`config.mk`:
```
export PLATFORM = ihp-sg13g2
export DESIGN_NAME = controle_prioridade
export DESIGN_NICKNAME = d
export VERILOG_FILES = /design/src/rtl/controle_prioridade_pkg.sv /design/src/rtl/controle_prioridade_debouncer_botao.sv /design/src/rtl/controle_prioridade.sv
export SDC_FILE = /design/constraint.sdc
export NUM_CORES = 1
export LEC_CHECK = 0
export BUFFER_PORTS_ARGS = -buffer_cell sg13g2_buf_2
export CAP_MARGIN = 10
export CORE_MARGIN = 20
export CORE_UTILIZATION = 35
export DETAILED_ROUTE_END_ITERATION = 7
export HOLD_SLACK_MARGIN = 0.08
export SETUP_SLACK_MARGIN = 0.4
export SYNTH_ARGS = -nofsm -noshare
export SYNTH_HDL_FRONTEND = slang
export SYNTH_SLANG_ARGS = --single-unit
```
`constraint.sdc`:
```
create_clock -name clk -period 2.7 [get_ports clk]
set_clock_uncertainty 0.05 [all_clocks]
set_input_delay 0.27 -clock clk [delete_from_list [all_inputs] [get_ports clk]]
set_output_delay 0.27 -clock clk [all_outputs]
set_load 0.02 [all_outputs]
```
`src/rtl/controle_prioridade_pkg.sv`:
```
// controle_prioridade_pkg: priority codes and mode state encoding shared by the selector front end
package controle_prioridade_pkg;
  localparam logic [1:0] P_OFF = 2'b00;
  localparam logic [1:0] P_A   = 2'b10;
  localparam logic [1:0] P_B   = 2'b01;
  localparam logic [1:0] P_AB  = 2'b11;
  // state encoding equals the P code so the output is the state register itself
  typedef enum logic [1:0] {
    S_OFF = P_OFF,
    S_A   = P_A,
    S_B   = P_B,
    S_AB  = P_AB
  } state_t;
  function automatic state_t next_mode(state_t s);
    return s == S_OFF ? S_A : s == S_A ? S_B : s == S_B ? S_AB : S_OFF;
  endfunction
endpackage

```
`src/rtl/controle_prioridade_debouncer_botao.sv`:
```
// debouncer_botao: 2-flop synchroniser, stable-level debounce and one-cycle press pulse
module debouncer_botao #(
  parameter int DEB_CYCLES = 4,
  parameter int CNT_W      = 20
) (
  input  logic clk,
  input  logic reset,
  input  logic btn_i,
  output logic press_o
);
  localparam logic [CNT_W-1:0] CNT_LAST = CNT_W'(DEB_CYCLES - 1);
  logic [1:0]       sync_q;
  logic [CNT_W-1:0] cnt_q, cnt_d;
  logic             stable_q, stable_d, prev_q;
  logic             btn_s;
  assign btn_s = sync_q[1];
  // the level flips on the edge the run of differing samples would reach DEB_CYCLES
  always_comb begin
    cnt_d    = (btn_s == stable_q || cnt_q == CNT_LAST) ? '0 : cnt_q + 1'b1;
    stable_d = (btn_s != stable_q && cnt_q == CNT_LAST) ? btn_s : stable_q;
  end
  always_ff @(posedge clk or posedge reset) begin
    if (reset) begin
      sync_q   <= '0;
      cnt_q    <= '0;
      stable_q <= 1'b0;
      prev_q   <= 1'b0;
    end else begin
      sync_q   <= {sync_q[0], btn_i};
      cnt_q    <= cnt_d;
      stable_q <= stable_d;
      prev_q   <= stable_q;
    end
  end
  assign press_o = stable_q & ~prev_q;
endmodule

```
`src/rtl/controle_prioridade.sv`:
```
// controle_prioridade: debounced mode/lock buttons driving the registered priority code P
module controle_prioridade
  import controle_prioridade_pkg::*;
#(
  parameter int DEB_CYCLES = 4,
  parameter int CNT_W      = 20
) (
  input  logic       clk,
  input  logic       reset,
  input  logic       BTN_MODE,
  input  logic       BTN_LOCK,
  output logic [1:0] P,
  output logic       LOCKED,
  output logic       P_CHG
);
  state_t state_q, state_d;
  logic   locked_q, locked_d, chg_q, chg_d;
  logic   mode_ev, lock_ev;
  debouncer_botao #(.DEB_CYCLES(DEB_CYCLES), .CNT_W(CNT_W)) u_mode (
    .clk(clk), .reset(reset), .btn_i(BTN_MODE), .press_o(mode_ev)
  );
  debouncer_botao #(.DEB_CYCLES(DEB_CYCLES), .CNT_W(CNT_W)) u_lock (
    .clk(clk), .reset(reset), .btn_i(BTN_LOCK), .press_o(lock_ev)
  );
  // mode decision sees the pre-toggle lock so simultaneous presses resolve deterministically
  always_comb begin
    chg_d    = mode_ev & ~locked_q;
    state_d  = chg_d ? next_mode(state_q) : state_q;
    locked_d = locked_q ^ lock_ev;
  end
  always_ff @(posedge clk or posedge reset) begin
    if (reset) begin
      state_q  <= S_OFF;
      locked_q <= 1'b0;
      chg_q    <= 1'b0;
    end else begin
      state_q  <= state_d;
      locked_q <= locked_d;
      chg_q    <= chg_d;
    end
  end
  assign P      = state_q;
  assign LOCKED = locked_q;
  assign P_CHG  = chg_q;
endmodule

```
=== Word level (Yosys, flattened, before mapping) ===
Cells that the tools add are included.

* Logic and storage cells: 38
* Flip-flop bits (word level): 52
* Output and inout bits: 4

* Muxes and demuxes: 5
* Bitwise gates (word level): 7
* Reduce and logical (&&, ||, !) cells: 5
* Add/sub/neg operators: 2
* Equal/unequal tests: 8

{| class="wikitable"
|+ Operator list
! operator !! number
|-
| 20-bit by 1-bit adder with 20-bit output (second input constant) || 2
|-
| 20-bit by 2-bit equality test with 1-bit output (second input constant) || 2
|-
| 20-bit 2-to-1 mux || 2
|-
| 2-bit 2-to-1 mux || 3
|-
| 1-bit bitwise AND || 3
|-
| 1-bit inverter || 3
|-
| 1-bit equality test || 2
|-
| 2-bit by 1-bit equality test with 1-bit output (second input constant) || 1
|-
| 2-bit equality test (second input constant) || 1
|-
| 1-bit logical AND || 2
|-
| 2-bit logical NOT || 1
|-
| 1-bit logical OR || 2
|-
| 1-bit inequality test || 2
|-
| 1-bit bitwise XOR || 1
|}

=== Logic depth before layout (Yosys ltp) ===
* Word-level depth: 4
* Depth in mapped cells: 7
* Gate-level depth less buffers: 4

=== By module ===
From an unflattened synthesis, not the netlist that was laid out.

* Cells, all modules: 244
* Area total of the unflattened synthesis: 4548.7 sq um

{| class="wikitable"
|+ Modules (own cells, without submodules)
! module !! instances !! seq. area each (sq um) !! area an instance (sq um) !! cells each
|-
| debouncer_botao || 2 || 1175.7 || 2139.2 || 117
|-
| controle_prioridade || 1 || 196.0 || 270.3 || 10
|}

=== Worst setup path before layout ===
No wires, ideal clock.

* Path kind: register to register
* Start: reg u_lock.cnt_q[0]
* End: reg u_lock.cnt_q[13]
* Slack: 1.629 ns
* Setup time: 0.122 ns
* Stages on the path, launching flop included: 7
* Arrival time: 0.899 ns
* Buffers on the path: 2
* Path through: dfrbpq_1 -> and4_1 -> buf_4 -> nand3_1 -> buf_4 -> or3_1 -> a21oi_1

* Word-level cells in the longest chain between the ends: 3

{| class="wikitable"
|+ Ends and longest elaborated chain
! element !! line !! source
|-
| start, declared || controle_prioridade_debouncer_botao.sv:13 || <nowiki>logic [CNT_W-1:0] cnt_q, cnt_d;</nowiki>
|-
| start signal, assigned || controle_prioridade_debouncer_botao.sv:30 || <nowiki>cnt_q <= cnt_d;</nowiki>
|-
| parallel branches: the longest is 2 deep, another holds 20-bit by 1-bit adder with 20-bit output || -- ||
|-
| 20-bit 2-to-1 mux (*) || controle_prioridade_debouncer_botao.sv:19 || <nowiki>cnt_d = (btn_s == stable_q || cnt_q == CNT_LAST) ? '0 : cnt_q + 1'b1;</nowiki>
|-
| net u_lock.cnt_d[13] || controle_prioridade_debouncer_botao.sv:13 ||
|}

Mark *: on every way through the listed nets, which the timed path passes.
A chain may end at the register's enable or synchronous reset.

=== Worst setup path in the final report ===
* Start: reg u_lock.cnt_q[5]
* End: reg u_lock.cnt_q[5]

Same word-level chain as after synthesis.

==> impl_metrics.ini <==
[finish]
area_growth_pct = 4.545
most-common-layout-cells = sg13g2_dfrbpq_1 (52), sg13g2_nor2_1 (28), sg13g2_inv_1 (18), sg13g2_xnor2_1 (18), sg13g2_a21oi_1 (18)
ratio_of_cells_with_drive_above_1_in_the_final_layout = 0.07473
diodes = 0
layout_commonest_cell = sg13g2_dfrbpq_1
final_core_utilization = 0.3849
n_fill_cell = 788
final_nets = 283

[logic_synthesis]
yosysWarnings = 1
postSynthRegisterBits = 52
netlist-cell-type-count = 27
syn_area_mm2 = 0.004630
post_synth_inst_count = 253
post_synth.cell_area_avg_um2 = 18.30
synth_seq_area_share = 0.5502
synthesis.nets = 257

[route]
num_vias = 1836
detailedRoute.firstIterationViolations = 86
post_drt_wl_per_cell_um = 22.81
drtAntennaViolNets = 0
post-route-drc-count = 0
drt_wl_total_um = 6411
drt_first_pass_iters = 4
avgViaCountPerCell = 6.534

[worst_setup_path]
critical_path.max_fanout = 7
largest_stage_delay_on_the_critical_path_ns = 0.33
reg2reg_to = u_lock.cnt_q[5]$_DFF_PP0_
ff_to_ff_start = u_lock.cnt_q[5]$_DFF_PP0_
worst-setup-path-type = register to register
path_common_cell = sg13g2_buf_1
cp-start-kind = register
critical_path_required_ns = 2.77
crit_path_cell_trace = nor4_1, nand4_1, o21ai_1, buf_1, buf_1, nor2_1
cp_data_arrival_time_ns = 1.62
worst_reg_to_reg_cells = 6
worst_path_max_delay_cell = sg13g2_o21ai_1
rrSetupSlack_ns = 1.15
crit_path_end_kind = register

[global_route]
grt_overflow_total = 0
grt_pass1_vias = 1836
grt_max_degree = 9
grt_antenna_before_repair = 0
grt_pass1_wl_um = 10630
track_usage = 0.03867

[sta]
setup_viol_count_final = 0
timing.fmax_mhz = 644.6
worst_hold_slack_ns = 0.1445
final-hold-violation-count = 0
maxSlewHeadroom = 0.8651
number_of_max_fanout_violations_in_the_final_report = 0
layout_worst_path_cycle_share = 0.5746
slew_viol_final = 0
final_period_minus_worst_setup_slack_ns = 1.551
layout_setup_ws_ns = 1.149
grt_setup_unrepaired = no
final_total_negative_setup_slack_ns = 0
worst-slew-pin-transition_ns = 0.3384

[clock_network]
cts_repair_resize_count = 0
clock_tree.root_cell = sg13g2_buf_4
worst_setup_hold_path_clk_slew_ns = 0.05
cts_tree = built
cts.repair_timing.setup_buffer_count = 0
clockBufferDepth = 2
cts-buffers-inserted = 9
cts_num_sinks = 52
cts.htree.levels = 3
clock_latency_ns = 0.23

[min_path]
hp-class = register to register
min_delay_path_depth = 0
hp-start = u_mode.sync_q[0]$_DFF_PP0_
hold_path_endpoint = u_mode.sync_q[1]$_DFF_PP0_

[place]
worst_setup_slack_after_placement_ns = 1.155
port_buffers = 7
gp_congestion = 0.4632
place_hpwl_um = 4634

[pwr]
cellPowerDensity_mw_per_mm2 = 356.3
power_leakage_nw = 499.6
worst_ir_drop_vdd_mv = 4.919

[die]
initial_utilization = 0.3682
placement_rows = 29
io-pin-count = 8
die_area_mm2 = 0.02403
well_tap_count = 0
die-width_um = 155.0
core-area_mm2 = 0.01258
die_height_um = 155.0

[status]
status = completed

[flow_run]
max_cap_check_violation_count = 0
stage by stage:
step,power [mW],std cells,cell area [um^2]
CTS,1.743,281,4841
finish,1.725,281,4841
global route,1.796,281,4841
detailed placement,1.452,266,4656
floorplan,1.425,253,4630
global placement,1.445,266,4656
per-layer routing:
layer | GRT usage | part of all wire | wire length [um]
Metal5 | 0 | 0 | 0
Metal4 | 0 | 0.011 | 73
Metal2 | 0.09807 | 0.53 | 3390
Metal3 | 0.06105 | 0.46 | 2947
timing repair:
| action | CTS | global route |
|---|---|---|
| setup endpoints to repair | 0 | 0 |
| hold buffers | 2 | 0 |
| hold endpoints to repair | 2 | 0 |
synth_stat cells:
cell | number | area share
sg13g2_a21o_1 | 2 | 0.0055
sg13g2_a21oi_1 | 18 | 0.035
sg13g2_and2_1 | 5 | 0.0098
sg13g2_and3_1 | 3 | 0.0082
sg13g2_and4_1 | 3 | 0.0094
sg13g2_and4_2 | 1 | 0.0035
sg13g2_buf_1 | 1 | 0.0016
sg13g2_buf_2 | 2 | 0.0039
sg13g2_buf_4 | 4 | 0.013
sg13g2_buf_8 | 3 | 0.015
sg13g2_dfrbpq_1 | 52 | 0.55
sg13g2_inv_1 | 14 | 0.016
sg13g2_mux2_1 | 2 | 0.0078
sg13g2_nand2_1 | 17 | 0.027
sg13g2_nand2b_1 | 1 | 0.0020
sg13g2_nand3_1 | 10 | 0.020
sg13g2_nand4_1 | 16 | 0.038
sg13g2_nor2_1 | 28 | 0.044
sg13g2_nor3_1 | 2 | 0.0039
sg13g2_nor4_1 | 10 | 0.024
sg13g2_nor4_2 | 2 | 0.0094
sg13g2_o21ai_1 | 17 | 0.033
sg13g2_or3_1 | 12 | 0.033
sg13g2_or3_2 | 2 | 0.0063
sg13g2_or4_1 | 1 | 0.0031
sg13g2_xnor2_1 | 18 | 0.056
sg13g2_xor2_1 | 7 | 0.022
critical path: cells and delay by family, from the launching register on:
family,cells,cell delay (ns)
AND/OR/NAND/NOR,3,0.43
AO/OA/AOI/OAI,1,0.33
buffers and inverters,2,0.39
flip-flops,1,0.23
report_power, final:
part           total, mW  internal, mW  switching (mW)
clock network      0.290         0.127           0.162
registers           1.22          1.17          0.0480
logic              0.220        0.0881           0.132
total               1.72          1.38           0.342
sequential cells by signal (all words and copies together), names as in the netlist:
register,cells
LOCKED,1
P,2
P_CHG,1
u_lock.cnt_q,20
u_lock.prev_q,1
u_lock.stable_q,1
u_lock.sync_q,2
u_mode.cnt_q,20
u_mode.prev_q,1
u_mode.stable_q,1
u_mode.sync_q,2
kinds of logic after synthesis:
family	synth area share
compound gates	0.07406
xor+xnor	0.07837
buf+inv	0.04976
flops	0.5502
mux	0.007837
simple gates	0.2398
worst max-delay path by stage:
stage,startpoint,endpoint,slack [ns],cells past startpoint
floorplan,reset,LOCKED$_DFF_PP0_,1.26,1
finish,u_lock.cnt_q[5]$_DFF_PP0_,u_lock.cnt_q[5]$_DFF_PP0_,1.15,6
detailed placement,u_lock.cnt_q[6]$_DFF_PP0_,u_lock.cnt_q[7]$_DFF_PP0_,1.16,6
CTS,u_lock.cnt_q[6]$_DFF_PP0_,u_lock.cnt_q[7]$_DFF_PP0_,1.13,6
global route,u_lock.cnt_q[6]$_DFF_PP0_,u_lock.cnt_q[2]$_DFF_PP0_,0.99,6
global placement,u_lock.cnt_q[5]$_DFF_PP0_,u_lock.cnt_q[3]$_DFF_PP0_,1.17,6
area by class of cell:
| cell class | instances | area, um^2 | share of cell area |
|---|---|---|---|
| multi-input combinational | 177 | 1853 | 0.3827 |
| inverter | 14 | 76.20 | 0.01574 |
| sequential | 52 | 2547 | 0.5262 |
| timing repair buffer | 25 | 212.3 | 0.04385 |
| clock buffer | 9 | 130.6 | 0.02699 |
| clock inverter | 4 | 21.77 | 0.004498 |
(Power assumes the default switching activity.)
